[src/rtl/mem_pkg.sv]
// Shared widths and arbiter state encoding for the memory stage.
package mem_pkg;

    localparam int ADDR_W_DEF = 5;
    localparam int DATA_W_DEF = 16;
    localparam int REG_W_DEF  = 3;

    typedef enum logic {
        IDLE  = 1'b0,
        HOLD1 = 1'b1
    } arb_state_e;

endpackage

[src/rtl/mem_port_arbiter.sv]
// Two-lane arbiter in front of a single-port data memory.
// Lane 0 is older; a lane-1 request that loses arbitration is served next cycle.
module mem_port_arbiter
    import mem_pkg::*;
#(
    parameter int ADDR_W = ADDR_W_DEF,
    parameter int DATA_W = DATA_W_DEF,
    parameter int REG_W  = REG_W_DEF
) (
    input  logic              clk,
    input  logic              rst,
    input  logic              flush,
    input  logic              l0_valid,
    output logic              l0_ready,
    input  logic [ADDR_W-1:0] l0_addr,
    input  logic [DATA_W-1:0] l0_value,
    input  logic              l0_is_load,
    input  logic              l0_is_mem_write,
    input  logic              l0_is_write,
    input  logic [REG_W-1:0]  l0_reg,
    input  logic              l1_valid,
    output logic              l1_ready,
    input  logic [ADDR_W-1:0] l1_addr,
    input  logic [DATA_W-1:0] l1_value,
    input  logic              l1_is_load,
    input  logic              l1_is_mem_write,
    input  logic              l1_is_write,
    input  logic [REG_W-1:0]  l1_reg,
    output logic [ADDR_W-1:0] mem_addr,
    output logic [DATA_W-1:0] mem_wdata,
    output logic              mem_we,
    input  logic [DATA_W-1:0] mem_rdata,
    output logic              wb_valid,
    output logic              wb_lane,
    output logic [REG_W-1:0]  wb_reg,
    output logic [DATA_W-1:0] wb_data,
    output logic              wb_we
);

    arb_state_e state;

    logic              grant0;
    logic              grant1;
    logic [ADDR_W-1:0] sel_addr;
    logic [DATA_W-1:0] sel_value;
    logic              sel_load;
    logic              sel_mwr;
    logic              sel_wr;
    logic [REG_W-1:0]  sel_reg;
    logic [DATA_W-1:0] sel_result;

    // Reset and flush both suppress any grant in the current cycle.
    always_comb begin
        grant0 = 1'b0;
        grant1 = 1'b0;
        if (!rst && !flush) begin
            if (state == HOLD1) begin
                grant1 = l1_valid;
            end else begin
                grant0 = l0_valid;
                grant1 = !l0_valid && l1_valid;
            end
        end
    end

    assign l0_ready = grant0;
    assign l1_ready = grant1;

    always_comb begin
        sel_addr  = '0;
        sel_value = '0;
        sel_load  = 1'b0;
        sel_mwr   = 1'b0;
        sel_wr    = 1'b0;
        sel_reg   = '0;
        unique case (1'b1)
            grant0: begin
                sel_addr  = l0_addr;
                sel_value = l0_value;
                sel_load  = l0_is_load;
                sel_mwr   = l0_is_mem_write;
                sel_wr    = l0_is_write;
                sel_reg   = l0_reg;
            end
            grant1: begin
                sel_addr  = l1_addr;
                sel_value = l1_value;
                sel_load  = l1_is_load;
                sel_mwr   = l1_is_mem_write;
                sel_wr    = l1_is_write;
                sel_reg   = l1_reg;
            end
            default: ;
        endcase
    end

    assign mem_addr  = sel_addr;
    assign mem_wdata = sel_value;
    assign mem_we    = sel_mwr;

    // A store flagged as a load still writes back its own value.
    assign sel_result = (sel_load && !sel_mwr) ? mem_rdata : sel_value;

    always_ff @(posedge clk or posedge rst) begin
        if (rst) begin
            state    <= IDLE;
            wb_valid <= 1'b0;
            wb_lane  <= 1'b0;
            wb_reg   <= '0;
            wb_data  <= '0;
            wb_we    <= 1'b0;
        end else begin
            if (!flush && state == IDLE && l0_valid && l1_valid) begin
                state <= HOLD1;
            end else begin
                state <= IDLE;
            end
            if (grant0 || grant1) begin
                wb_valid <= 1'b1;
                wb_lane  <= grant1;
                wb_reg   <= sel_reg;
                wb_data  <= sel_result;
                wb_we    <= sel_wr;
            end else begin
                wb_valid <= 1'b0;
                wb_we    <= 1'b0;
            end
        end
    end

endmodule

[config.mk]
export PLATFORM = asap7
export DESIGN_NAME = mem_port_arbiter
export DESIGN_NICKNAME = d
export VERILOG_FILES = /design/src/rtl/mem_pkg.sv /design/src/rtl/mem_port_arbiter.sv
export SDC_FILE = /design/constraint.sdc
export NUM_CORES = 1
export LEC_CHECK = 0
export ABC_AREA = 0
export ABC_CLOCK_PERIOD_IN_PS = 280
export BUFFER_PORTS_ARGS = -buffer_cell BUFx2_ASAP7_75t_R
export CAP_MARGIN = 20
export CORE_MARGIN = 2.5
export CORE_UTILIZATION = 45
export CORNER = BC
export DETAILED_ROUTE_END_ITERATION = 8
export HOLD_SLACK_MARGIN = 12.0
export MAX_ROUTING_LAYER = M5
export PLACE_DENSITY_LB_ADDON = 0.12
export SLEW_MARGIN = 40
export SYNTH_ARGS = -nofsm -noshare
export SYNTH_HDL_FRONTEND = slang
export SYNTH_SLANG_ARGS = --single-unit
[constraint.sdc]
# times in ps, capacitances in fF
create_clock -name clk -period 280 [get_ports clk]
set_clock_uncertainty 20 [all_clocks]
set_input_delay 42 -clock clk [delete_from_list [all_inputs] [get_ports clk]]
set_output_delay 42 -clock clk [all_outputs]
set_load 2 [all_outputs]
[asap7_excerpts/config.mk]
# Excerpt of asap7/config.mk
# The design's config.mk overrides what is set with ?=.
export DONT_USE_CELLS          = *x1p*_ASAP7* *xp*_ASAP7*
export DONT_USE_CELLS          += SDF* ICG*
export IO_PLACER_H             ?= M4
export IO_PLACER_V             ?= M5
export MIN_ROUTING_LAYER       ?= M2
export MIN_CLK_ROUTING_LAYER   ?= M4
export MAX_ROUTING_LAYER       ?= M7
[asap7_excerpts/tech.lef]
# Excerpt of asap7/lef/asap7_tech_1x_201209.lef
LAYER M2
  TYPE ROUTING ;
  DIRECTION HORIZONTAL ;
  WIDTH 0.018 ;
  PITCH 0.045 0.036 ;
END M2
LAYER M3
  TYPE ROUTING ;
  DIRECTION VERTICAL ;
  PITCH 0.036 ;
  WIDTH 0.018 ;
END M3
LAYER M4
  TYPE ROUTING ;
  DIRECTION HORIZONTAL ;
  PITCH 0.048 ;
  WIDTH 0.024 ;
END M4
LAYER M5
  TYPE ROUTING ;
  DIRECTION VERTICAL ;
  PITCH 0.048 ;
  WIDTH 0.024 ;
END M5
LAYER M6
  TYPE ROUTING ;
  DIRECTION HORIZONTAL ;
  PITCH 0.064 ;
  WIDTH 0.032 ;
END M6
LAYER M7
  TYPE ROUTING ;
  DIRECTION VERTICAL ;
  PITCH 0.064 ;
  WIDTH 0.032 ;
  TYPE ROUTING ;
  DIRECTION VERTICAL ;
END M7
# Excerpt of asap7/lef/asap7sc7p5t_28_R_1x_220121a.lef
SITE asap7sc7p5t
  CLASS CORE ;
  SIZE 0.054 BY 0.270 ;
END asap7sc7p5t
[asap7_excerpts/setRC.tcl]
# Excerpt of asap7/setRC.tcl
# kohm/um and fF/um, for estimates until the routed wires are extracted.
set_layer_rc -layer M2 -resistance 4.62311E-02 -capacitance 1.84542E-01
set_layer_rc -layer M3 -resistance 3.63251E-02 -capacitance 1.53955E-01
set_layer_rc -layer M4 -resistance 2.03083E-02 -capacitance 1.89434E-01
set_layer_rc -layer M5 -resistance 1.93005E-02 -capacitance 1.71593E-01
set_layer_rc -layer M6 -resistance 1.18619E-02 -capacitance 1.76146E-01
set_layer_rc -layer M7 -resistance 1.25311E-02 -capacitance 1.47030E-01
set_wire_rc -signal -resistance 3.23151E-02 -capacitance 1.73323E-01
set_wire_rc -clock -resistance 5.13971E-02 -capacitance 1.44549E-01
[asap7_excerpts/cells.lib]
/* An excerpt, not the whole library; the values are those that the flow read. It holds, for a
   selection of cell families, the type with the most instances after synthesis (run 1). Some cells
   of the worst setup path after synthesis (run 1) are included. Some of that path's arcs have their
   delay table, in full. All files have the units and conditions of the first. Other cells,
   attributes and tables are omitted. */
/* asap7/lib/NLDM/asap7sc7p5t_INVBUF_RVT_FF_nldm_220122.lib.gz */
library (asap7sc7p5t_INVBUF_RVT_FF_nldm_211120) {
  delay_model : table_lookup;
  capacitive_load_unit (1,ff);
  leakage_power_unit : "1pW";
  time_unit : "1ps";
  voltage_unit : "1V";
  nom_temperature : 0;
  nom_voltage : 0.77;
  operating_conditions (PVT_0P77V_0C) {
    process : 1;
    temperature : 0;
    voltage : 0.77;
  }
  lu_table_template (delay_template_7x7_x1) {
    variable_1 : input_net_transition;
    variable_2 : total_output_net_capacitance;
  }
  cell (BUFx12f_ASAP7_75t_R) {
    area : 0.26244;
    pin (Y) {
      direction : output;
      function : "A";
      timing () {
        related_pin : "A";
        timing_sense : positive_unate;
        timing_type : combinational;
        cell_rise (delay_template_7x7_x1) {
          index_1 ("5, 10, 20, 40, 80, 160, 320");
          index_2 ("5.76, 11.52, 23.04, 46.08, 92.16, 184.32, 368.64");
          values ( \
            "11.7695, 13.6289, 16.8438, 22.693, 33.9706, 56.3319, 100.961", \
            "13.2901, 15.1454, 18.3575, 24.2125, 35.4957, 57.8589, 102.44", \
            "15.7783, 17.655, 20.8807, 26.7487, 38.0435, 60.4112, 105.031", \
            "19.1883, 21.0962, 24.3763, 30.2871, 41.639, 64.019, 108.627", \
            "23.5832, 25.5927, 28.9187, 34.8112, 46.1412, 68.6625, 113.301", \
            "29.0419, 31.2327, 34.75, 40.7354, 52.1633, 74.497, 118.995", \
            "35.1259, 37.5945, 41.4923, 47.8605, 59.261, 81.5759, 126.105" \
          );
        }
      }
    }
    pin (A) {
      direction : input;
      capacitance : 2.60175;
    }
  }
  cell (INVx1_ASAP7_75t_R) {
    area : 0.04374;
    leakage_power () {
      value : 32.6162;
    }
    pin (Y) {
      direction : output;
      function : "!A";
    }
    pin (A) {
      direction : input;
      capacitance : 0.683716;
    }
  }
}
/* asap7/lib/NLDM/asap7sc7p5t_OA_RVT_FF_nldm_211120.lib.gz */
library (asap7sc7p5t_OA_RVT_FF_nldm_211120) {
  cell (OA21x2_ASAP7_75t_R) {
    area : 0.10206;
    leakage_power () {
      value : 118.393;
    }
    pin (Y) {
      direction : output;
      function : "(A1 * B) + (A2 * B)";
    }
    pin (A1) {
      direction : input;
      capacitance : 0.618357;
    }
    pin (A2) {
      direction : input;
      capacitance : 0.64849;
    }
    pin (B) {
      direction : input;
      capacitance : 0.636321;
    }
  }
}
/* asap7/lib/NLDM/asap7sc7p5t_SIMPLE_RVT_FF_nldm_211120.lib.gz */
library (asap7sc7p5t_SIMPLE_RVT_FF_nldm_250407) {
  lu_table_template (delay_template_7x7) {
    variable_1 : input_net_transition;
    variable_2 : total_output_net_capacitance;
  }
  cell (NAND2x2_ASAP7_75t_R) {
    area : 0.1458;
    pin (Y) {
      direction : output;
      function : "(!A) + (!B)";
      timing () {
        related_pin : "A";
        timing_sense : negative_unate;
        timing_type : combinational;
        cell_fall (delay_template_7x7) {
          index_1 ("5, 10, 20, 40, 80, 160, 320");
          index_2 ("1.44, 2.88, 5.76, 11.52, 23.04, 46.08, 92.16");
          values ( \
            "5.64315, 7.15703, 10.1113, 15.9659, 27.6464, 50.9501, 97.5674", \
            "6.47203, 8.15721, 11.1602, 17.0432, 28.7303, 52.0622, 98.6618", \
            "7.55502, 9.50071, 12.9205, 19.0294, 30.757, 54.0853, 100.771", \
            "8.84472, 11.3247, 15.4334, 22.4071, 34.7201, 58.1157, 104.785", \
            "9.82737, 13.1816, 18.6241, 27.1977, 41.3642, 66.0782, 112.858", \
            "9.48937, 14.1898, 21.6248, 33.0977, 50.7967, 79.3096, 128.75", \
            "6.15772, 12.6646, 22.8923, 38.6075, 62.0056, 97.6461, 154.945" \
          );
        }
      }
    }
    pin (A) {
      direction : input;
      capacitance : 2.09909;
    }
    pin (B) {
      direction : input;
      capacitance : 2.22176;
    }
  }
}
/* asap7/lib/NLDM/asap7sc7p5t_SEQ_RVT_FF_nldm_220123.lib */
library (asap7sc7p5t_SEQ_RVT_FF_nldm_220123) {
  cell (DFFASRHQNx1_ASAP7_75t_R) {
    area : 0.37908;
    leakage_power () {
      value : 190.671;
    }
    pin (QN) {
      direction : output;
      function : "IQN";
    }
    pin (CLK) {
      direction : input;
      capacitance : 0.503152;
    }
    pin (D) {
      direction : input;
      capacitance : 0.623429;
    }
    pin (RESETN) {
      direction : input;
      capacitance : 0.802909;
    }
    pin (SETN) {
      direction : input;
      capacitance : 1.16446;
    }
    ff (IQN,IQNN) {
      clear : "!SETN";
      clocked_on : "CLK";
      next_state : "!D";
      preset : "!RESETN";
    }
  }
}
# Cells and area after synthesis (run 1), for the excerpt's cell types
# synth_cells_by_type
lib_cell,count,area_um2
INVx1,27,1.181
DFFASRHQNx1,23,8.719
OA21x2,16,1.633
BUFx12f,1,0.262
NAND2x2,1,0.146
other types (18),66,8.136
total,134,20.077

# Slew, load and delay along the worst setup path after synthesis (run 1)
# OpenSTA, ideal clock, no wires.
# synth_launch
path_kind,register to output
launch_clock_arrival_ps,0.0
# synth_path_arcs
lib_cell,pins,edge_in_out,input_slew_ps,output_load_fF,cell_delay_ps,out_arrival_ps
DFFASRHQNx1,CLK to QN,rise to rise,0.0,4.75,51.0,51.0
NAND2x2,A to Y,rise to fall,38.1,3.20,11.6,62.6
OR3x2,C to Y,fall to fall,14.3,3.22,29.5,92.2
INVx4,A to Y,fall to rise,14.8,7.54,11.3,103.4
BUFx12f,A to Y,rise to rise,14.8,5.08,14.3,117.7
BUFx3,A to Y,rise to rise,6.8,6.74,17.6,135.3
AO32x1,B1 to Y,rise to rise,16.6,2.00,24.7,160.0
# synth_path_end
arrival_time_ps,160.0
t_required_ps,218.0
path_slack_ps,58.0

==> results.toml, run 1 <==
[critical_path]
crit_fanout = 28
criticalPathCategory = "flop to primary output"
startpoint = "state$_DFF_PP0_"
regToRegSetupSlack_ps = 37
reg2regPathDepth = 6
end_kind = "primary output"
rr_endpoint = "wb_reg[2]$_DFFE_PP0P_"
timing.critical_path.from_type = "flop"
crit-reg2reg-launch = "state$_DFF_PP0_"
worstPathRequired_ps = 218
worst-endpoint-arrival_ps = 202
setup.worst_path.end = "mem_wdata[12]"

[clocking]
cts_tree = "built"
cts_post_setup_buffers_inserted = 0
clock_tree.buffer_depth = 2
clock_transition_at_the_registers_of_the_reported_paths_ps = 28
post_cts_resize_count = 0
clk_root_buffer_cell = "BUFx2"
htree_levels = 1
numClockSinks = 23
worst_skew_pair.late_latency_ps = 35
cts_hold_buf = 38
cts_inserted_buffers = 3

[drt]
dr.first_iter.drc_count = 90
drc = 0
ant_nets = 0
via_per_inst = 6.53
detail_route.wirelength_microns = 865
vias = 2306
avgRoutedWirePerCell_microns = 2.45
drt_first_pass_iters = 4

[global_routing]
wire_length_of_the_first_global_routing_pass_microns = 1240
grt.overflow.total = 0
total_global_routing_track_utilization = 0.0952
grt_max_degree = 29
first_global_vias = 2191

[final_layout]
layout-area-overhead-vs-synth_pct = 65.9
post_route_cells_drive_above_1_share = 0.671
final_non_filler_cell_total = 353
post-route-util = 0.814
multiInputGateArea_sq_um = 8.92
final_net_count = 383
filler_cell_count = 220
largest_reg_flops = 16
insertedDiodeCount = 0
seq_area_sq_um = 8.72

[synthesis]
async_reset_ff_frac = 1.00
yosysWarnings = 1
netlist.top_cell.by_area = "DFFASRHQNx1"
yosys.area_share.simple = 0.0625
mapped_area_sq_um = 20.1
synth.cells.most_frequent = "INVx1 (27), DFFASRHQNx1 (23), OA21x2 (16), AO32x1 (15)"
synth_top_cell_area_share = 0.434
post_synth_inst_count = 134
xor_xnor_portion_of_the_synthesized_cell_area = 0
post_synth_fa_ha_maj_area_fraction = 0
ys_types = 23
synth_area_leaders = "DFFASRHQNx1 (43%), AO32x1 (8.7%), OA21x2 (8.1%)"
dominant_combinational_cell_family_by_area_after_synthesis = "compound AO/OA/AOI/OAI gates"
synth_sequential_area_ratio = 0.434
syn_avg_cell_area_sq_um = 0.150
synthFlopType = "DFFASRHQNx1"
ys_seq_elements = 23
synth.most_common_cell = "INVx1"
synth-compound-area-share = 0.382

[sta]
drv_slew = 0
finalWorstSetupSlack_ps = 16.2
slew_worst_pin_ps = 148
timing.max_slew.rel_slack = 0.538
layout_min_cycle_time_ps = 264
unrepaired_setup_endpoints_after_global_routing = "no"
final_total_negative_setup_slack_ps = 0
setup_violation_total_in_the_final_timing_report = 0
finalCritPeriodShare = 0.942
timing.final.hold_violations = 0
fmaxAchievable_ghz = 3.79

[die]
core.rowCount = 23
die_x_microns = 11.7
core-area_sq_um = 40.9
start_util = 0.491
floorplan.die.height_microns = 11.7
die-area_sq_um = 136
num_ports = 121

[power]
leakagePower_nw = 16.5
totalPowerFinal_mw = 0.367
vdd_ir_drop_max_v = 0.00426
power.density_cell_area_nw_per_um2 = 11000

[place]
dpl.cell_count = 311
global_placer_s_final_weighted_congestion = 0.607
post-place-ws_ps = 50.1
number_of_port_buffers = 120
dpl.hpwl_microns = 676

[flow_run]
drv_cap = 0

[worst_hold_path]
worst_hold_startpoint = "l0_value[8]"
hold_path_depth = 3
timing.hold.worst.class = "primary input to flop"

[outcome]
run_status = "completed"
layout make-up:
class                   instances  share of cell area
flip-flops and latches         23               0.262
repair buffers                159               0.348
multi-input cells              70               0.268
inverters                      28              0.0381
tie cells                      23              0.0302
clock buffers                   4              0.0136
well taps                      46              0.0403
through the flow:
step	hold WS, ps	area (sq um)
2_1_floorplan	21.5	21.0
3_3_place_gp	28.3	30.1
3_5_place_dp	28.7	30.1
4_1_cts	12.5	33.3
5_1_grt	12.1	33.3
6_report	13.4	33.3
critical path: stages, from the launching register on:
cell         delay [ps]
DFFASRHQNx1          60
NAND2x2               9
OR3x2                29
INVx4                18
AO32x2               30
BUFx2                16
cells by family after synthesis:
logic type | count (synthesis)
AO/OA/AOI/OAI | 60
buffers and inverters | 40
flip-flops | 23
other | 1
AND/OR/NAND/NOR | 10
metal layers:
layer | up-vias | routed length [microns] | global-route usage
M7 | - | 0 | -
M5 | 0 | 81 | 0.0369
M3 | 244 | 363 | 0.139
M4 | 70 | 157 | 0.0558
M1 | 839 | - | -
M2 | 1153 | 262 | 0.128
M6 | 0 | 0 | -
power by group:
part / switching [mW] / internal (mW) / total [mW] / leakage, nW
Combinational: 0.0720 / 0.0837 / 0.156 / 13.6
Clock: 0.0386 / 0.0389 / 0.0774 / 0.359
Sequential: 0.00705 / 0.126 / 0.133 / 2.59
worst min path at each step:
stage | end | slack [ps]
2_1_floorplan | state$_DFF_PP0_ | 21
3_3_place_gp | wb_lane$_DFFE_PP0P_ | 28
3_5_place_dp | wb_lane$_DFFE_PP0P_ | 29
4_1_cts | wb_data[8]$_DFFE_PP0P_ | 13
5_1_grt | wb_reg[0]$_DFFE_PP0P_ | 12
6_report | wb_data[8]$_DFFE_PP0P_ | 13
placed cells by master (no fill, tap or decap):
master	synthesis	layout
TIEHIx1	1	23
AOI211x1	1	1
NAND2x2	1	1
BUFx2	7	161
DFFASRHQNx1	23	23
INVx4	1	1
AND4x1	1	1
AO32x2	8	8
AO32x1	15	15
NOR2x1	2	2
AO222x2	3	3
INVx1	27	27
AO21x1	1	1
AND2x2	2	2
AO221x2	8	8
AO221x1	8	8
AND5x2	1	1
BUFx3	4	1
OA21x2	16	16
NOR2x2	1	1
BUFx12	0	1
AND4x2	1	1
OR3x2	1	1
No activity file was read; power rests on OpenSTA's default activity.
==> run 2, diff against run 1 <==
ABC_CLOCK_PERIOD_IN_PS = 330   (was 280)
clock period = 330 ps   (was 280 ps; I/O delays follow)
==> run 2 against run 1 <==
Final area shrank 6.9%. Highest routed layer unchanged. Core utilization decreased by 5.6 points. Power decreased by 23%. Clock-buffer cell count stayed put. Critical path depth is the same. Flip-flop and latch count stayed put. Sequential share of layout area up 1.9 points. Critical endpoint is now mem_wdata[1].
==> results.toml, run 2 (synthesized netlist as in run 1, its figures left out) <==
[critical_path]
regToRegSetupSlack_ps = 62
criticalPathCategory = "flop to primary output"
rr_endpoint = "wb_reg[2]$_DFFE_PP0P_"
crit_fanout = 28
worstPathRequired_ps = 261
crit-reg2reg-launch = "state$_DFF_PP0_"
reg2regPathDepth = 6
end_kind = "primary output"
critPathMaxStageDelay_ps = 61
critical_path.cell_chain = "NAND2x2 > OR3x2 > INVx4 > AO32x2 > BUFx2"
cpMaxStageDelayCell = "DFFASRHQNx1"
timing.critical_path.from_type = "flop"
worst-endpoint-arrival_ps = 232

[power]
power.sequential.fraction = 0.402
power.density_cell_area_nw_per_um2 = 9050
vdd_ir_drop_max_v = 0.00353
total_switching_power_mw = 0.0950
combinationalPowerShare = 0.427
leakagePower_nw = 15.1
totalPowerFinal_mw = 0.281
pwr-share-clk = 0.170
cell_internal_pwr_mw = 0.186
p_sw_frac = 0.338

[final_layout]
final_net_count = 354
largest_reg_flops = 16
insertedDiodeCount = 0
final_common_cell = "BUFx2"
mostFrequentLayoutCells = "BUFx2 (134), INVx1 (27), DFFASRHQNx1 (23), TIEHIx1 (23), OA21x2 (16)"
filler_cell_count = 248
final_non_filler_cell_total = 324
layout-area-overhead-vs-synth_pct = 54.5
post_route_cells_drive_above_1_share = 0.637

[global_routing]
total_global_routing_track_utilization = 0.0892
grt_max_degree = 29
wire_length_of_the_first_global_routing_pass_microns = 1160
grt.overflow.total = 0
first_global_vias = 2013

[drt]
drc = 0
dr.first_iter.drc_count = 60
vias = 2140
detail_route.wirelength_microns = 823
m4_length_microns = 155
avgRoutedWirePerCell_microns = 2.54
drt_first_pass_iters = 4
via_per_inst = 6.60
ant_nets = 0
wirelength_m2_microns = 245
routed_wl_m3_microns = 316

[clocking]
cts_post_setup_buffers_inserted = 0
clock_transition_at_the_registers_of_the_reported_paths_ps = 29
numClockSinks = 23
htree_levels = 1
clk_root_buffer_cell = "BUFx2"
clock_tree.buffer_depth = 2
worst_skew_pair.late_latency_ps = 36
cts_tree = "built"
cts_inserted_buffers = 3

[sta]
finalWorstSetupSlack_ps = 28.3
slew_worst_pin_ps = 144
timing.max_slew.rel_slack = 0.551
fmaxAchievable_ghz = 3.32
setup_violation_total_in_the_final_timing_report = 0
timing.final.hold_violations = 0
layout_min_cycle_time_ps = 302
unrepaired_setup_endpoints_after_global_routing = "no"
final_total_negative_setup_slack_ps = 0
finalCritPeriodShare = 0.914
drv_slew = 0

[die]
core.rowCount = 23
core-area_sq_um = 40.9
die_x_microns = 11.7
floorplan.die.height_microns = 11.7
die-area_sq_um = 136
start_util = 0.491
num_ports = 121

[worst_hold_path]
worst_hold_startpoint = "mem_rdata[15]"
timing.hold.worst_endpoint = "wb_data[15]$_DFFE_PP0P_"
hold_path_depth = 3
timing.hold.worst.class = "primary input to flop"

[outcome]
run_status = "completed"

[place]
global_placer_s_final_weighted_congestion = 0.598
dpl.hpwl_microns = 668
dpl.cell_count = 310
number_of_port_buffers = 120
post-place-ws_ps = 70.5

[flow_run]
drv_cap = 0
run 2: cell count changes in the layout (fill, tap and decap cells not counted):
cell,delta
BUFx2,-27
BUFx3,-1
BUFx12,-1
run 2: worst max-delay path by stage:
stage	start	end	slack (ps)	depth (start not counted)
6_report	state$_DFF_PP0_	mem_wdata[1]	28	5
5_1_grt	state$_DFF_PP0_	mem_wdata[0]	22	5
4_1_cts	state$_DFF_PP0_	mem_wdata[14]	31	5
3_5_place_dp	l0_valid	wb_reg[2]$_DFFE_PP0P_	71	6
3_3_place_gp	l0_valid	mem_wdata[14]	72	6
2_1_floorplan	state$_DFF_PP0_	mem_addr[0]	101	6
run 2: power by group through the flow:
| stage | Clock [mW] | Sequential [mW] | Combinational (mW) |
|---|---|---|---|
| 2_1_floorplan | 0 | 0.115 | 0.0653 |
| 4_1_cts | 0.0484 | 0.113 | 0.121 |
| 6_report | 0.0479 | 0.113 | 0.120 |
| 3_5_place_dp | 0 | 0.116 | 0.116 |
| 3_3_place_gp | 0 | 0.115 | 0.116 |
| 5_1_grt | 0.0507 | 0.114 | 0.126 |
run 2: area by class of cell:
type,count,area (sq um),area share
repair buffers,130,9.48,0.305
tie cells,23,1.01,0.0324
well taps,46,1.34,0.0432
multi-input cells,70,8.92,0.288
clock buffers,4,0.292,0.00940
flip-flops and latches,23,8.72,0.281
inverters,28,1.27,0.0409
run 2: through the flow:
stage / instance area [sq um] / utilization / hold slack [ps]
3_3_place_gp: 30.0 / 0.733 / 28.0
2_1_floorplan: 21.0 / - / 29.0
4_1_cts: 31.0 / 0.758 / 13.7
5_1_grt: 31.0 / 0.758 / 12.3
3_5_place_dp: 30.0 / 0.733 / 29.1
6_report: 31.0 / 0.758 / 13.9
run 2: timing repair:
action,in CTS,in global routing
setup endpoints to repair,0,0
endpoints found under the hold margin,5,0
hold buffers,10,0
gates resized for setup,0,0
run 2: critical path, delay by kind of cell (launching register included):
kind,cells,cell delay [ps]
AOI/OAI and AO/OA,1,33
buffers and inverters,2,32
DFF,1,61
and+or+nand+nor,2,65
run 2: per-layer routing:
metal / global-route usage / share of wire
M5: 0.0477 / 0.13
M3: 0.119 / 0.38
M6: - / 0
M2: 0.121 / 0.30
M7: - / 0
M4: 0.0544 / 0.19
==> run 3, diff against run 2 <==
ABC_AREA = 1   (was 0)
CORE_UTILIZATION = 50   (was 45)
==> run 3 against run 2 <==
Via count increased by 15%. Final cell count increased by 30%. Die area increased by 14%. Clock power increased by 39%. Hold slack improved by 0.30 ps. First-iteration DRC count decreased by 28%. Power increased by 28%. Synthesized cell count increased by 53%. Area after synthesis increased by 38%. Global-route usage decreased by 0.12 points. Clock-buffer cell count unchanged.
==> results.toml, run 3 <==
[outcome]
run_status = "completed"

[power]
power.density_cell_area_nw_per_um2 = 8930
vdd_ir_drop_max_v = 0.00231
leakagePower_nw = 20.4
p_sw_frac = 0.386
power.sequential.fraction = 0.349
total_switching_power_mw = 0.139
combinationalPowerShare = 0.467
cell_internal_pwr_mw = 0.221
pwr-share-clk = 0.185

[flow_run]
drv_cap = 0

[worst_hold_path]
timing.hold.worst.class = "primary input to flop"

[drt]
vias = 2471
drc = 0
detail_route.wirelength_microns = 863
avgRoutedWirePerCell_microns = 2.05
via_per_inst = 5.87
ant_nets = 0
drt_first_pass_iters = 3
dr.first_iter.drc_count = 43

[sta]
fmaxAchievable_ghz = 3.56
finalCritPeriodShare = 0.851
timing.final.hold_violations = 0
drv_slew = 0
timing.max_slew.rel_slack = 0.555
final_total_negative_setup_slack_ps = 0
slew_worst_pin_ps = 142
setup_violation_total_in_the_final_timing_report = 0
layout_min_cycle_time_ps = 281
unrepaired_setup_endpoints_after_global_routing = "no"
finalWorstSetupSlack_ps = 49.0

[die]
die_x_microns = 12.4
num_ports = 121
floorplan.die.height_microns = 12.4
core-area_sq_um = 51.9
die-area_sq_um = 155
start_util = 0.533
core.rowCount = 26

[synthesis]
synth.most_common_cell = "INVx1"
yosysWarnings = 1
synthFlopType = "DFFASRHQNx1"
synth_top_cell_area_share = 0.315
syn_avg_cell_area_sq_um = 0.135
ys_seq_elements = 23
ys_types = 23
synth_area_leaders = "DFFASRHQNx1 (31%), OAI21x1 (15%), NAND3x1 (11%)"
synth.cells.most_frequent = "INVx1 (44), OAI21x1 (36), DFFASRHQNx1 (23), NAND3x1 (19), AOI21x1 (17)"
mapped_area_sq_um = 27.7
async_reset_ff_frac = 1.00
netlist.top_cell.by_area = "DFFASRHQNx1"
synth_sequential_area_ratio = 0.315
post_synth_inst_count = 205

[critical_path]
critical-path-top-delay-family = "buffers and inverters"
end_kind = "primary output"
timing.critical_path.from_type = "flop"
criticalPathCategory = "flop to primary output"
crit_fanout = 18
worst-endpoint-arrival_ps = 211
critPathMaxStageDelay_ps = 49
critical_path.cell_chain = "AND2x2 > BUFx3 > NAND3x1 > OAI21x1 > BUFx2"
worstPathBufferInverterCount = 2
worstPathRequired_ps = 261
cpMaxStageDelayCell = "DFFASRHQNx1"

[global_routing]
grt.overflow.total = 0
grt_max_degree = 24
wire_length_of_the_first_global_routing_pass_microns = 1320
first_global_vias = 2478
grt_util_m2 = 0.122
grt_util_m4 = 0.0524
total_global_routing_track_utilization = 0.0880
routing_layer_with_the_top_usage_in_global_route = "M2"
grt_util_m3 = 0.114

[final_layout]
layout-area-overhead-vs-synth_pct = 45.8
insertedDiodeCount = 0
final_net_count = 445
largest_reg_flops = 16
mostFrequentLayoutCells = "BUFx2 (147), INVx1 (44), OAI21x1 (36)"
post_route_cells_drive_above_1_share = 0.442
final_common_cell = "BUFx2"

[clocking]
clock_tree.buffer_depth = 2
post_cts_resize_count = 0
worst_skew_pair.late_latency_ps = 36
clock_transition_at_the_registers_of_the_reported_paths_ps = 30
htree_levels = 1
clk_root_buffer_cell = "BUFx2"
numClockSinks = 23
cts_inserted_buffers = 3
cts_tree = "built"

[place]
number_of_port_buffers = 120
post-place-ws_ps = 57.1
global_placer_s_final_weighted_congestion = 0.563
dpl.hpwl_microns = 741
-- run 3: cell families after synthesis --
family                 Yosys count  share of synthesized area
AO/OA/AOI/OAI                   63                      0.267
AND/OR/NAND/NOR                 62                      0.303
buffers and inverters           56                      0.114
flip-flops                      23                      0.315
other                            1                    0.00158
-- run 3: layer usage --
layer,vias up,wire length (microns)
M1,975,-
M2,1229,247
M3,196,342
M4,71,160
M5,0,113
M6,0,0
M7,-,0
-- run 3: final timing paths --
kind                                             from  slack [ps]                     end  cells past startpoint
max in group asynchronous                         rst         233  wb_data[1]$_DFFE_PP0P_                      2
worst max-delay path                  state$_DFF_PP0_          49            mem_wdata[0]                      5
worst min register to register  wb_reg[0]$_DFFE_PP0P_          18   wb_reg[0]$_DFFE_PP0P_                      1
worst min-delay path                        l0_reg[2]          14   wb_reg[2]$_DFFE_PP0P_                      4
min in group asynchronous                         rst          29         state$_DFF_PP0_                      2
worst max register to register        state$_DFF_PP0_          70  wb_data[1]$_DFFE_PP0P_                      6
-- run 3: worst reg2reg max path, stage by stage, from the launching register on --
cell and delay, ps:
DFFASRHQNx1 49, AOI21x1 25, NAND2x2 47, NOR2x1 27, NOR2x2 43, NOR3x1 25, OAI21x1 11
-- run 3: area by class of cell --
| cell class | instances | area [sq um] |
|---|---|---|
| Sequential cell | 23 | 8.72 |
| Tap cell | 52 | 1.52 |
| Timing Repair Buffer | 148 | 10.8 |
| Fill cell | 271 | 11.5 |
| Clock buffer | 4 | 0.452 |
| Tie cell | 23 | 1.01 |
| Multi-Input combinational cell | 125 | 15.8 |
| Inverter | 46 | 2.06 |
-- run 3: power groups by stage --
stage,Sequential (mW),Combinational [mW],Clock [mW]
after floorplan,0.128,0.103,0
after CTS,0.126,0.171,0.0665
after global routing,0.127,0.179,0.0693
final,0.126,0.168,0.0666
after detailed placement,0.129,0.164,0
after global placement,0.128,0.163,0
-- run 3: stage by stage --
| stage | power, mW | instances | area (sq um) | hold slack (ps) | utilization |
|---|---|---|---|---|---|
| 3_3_place_gp | 0.291 | 393 | 38.2 | 17.6 | 0.735 |
| 2_1_floorplan | 0.231 | 227 | 28.7 | 16.8 | - |
| 4_1_cts | 0.363 | 421 | 40.4 | 13.3 | 0.778 |
| 6_report | 0.360 | 421 | 40.4 | 14.2 | 0.778 |
| 5_1_grt | 0.375 | 421 | 40.4 | 13.0 | 0.778 |
| 3_5_place_dp | 0.293 | 393 | 38.2 | 18.0 | 0.735 |
-- run 3: timing repair --
| action | in CTS | in global routing |
|---|---|---|
| setup buffers | 0 | 0 |
| endpoints found under the hold margin | 20 | 0 |
| hold buffers | 24 | 0 |
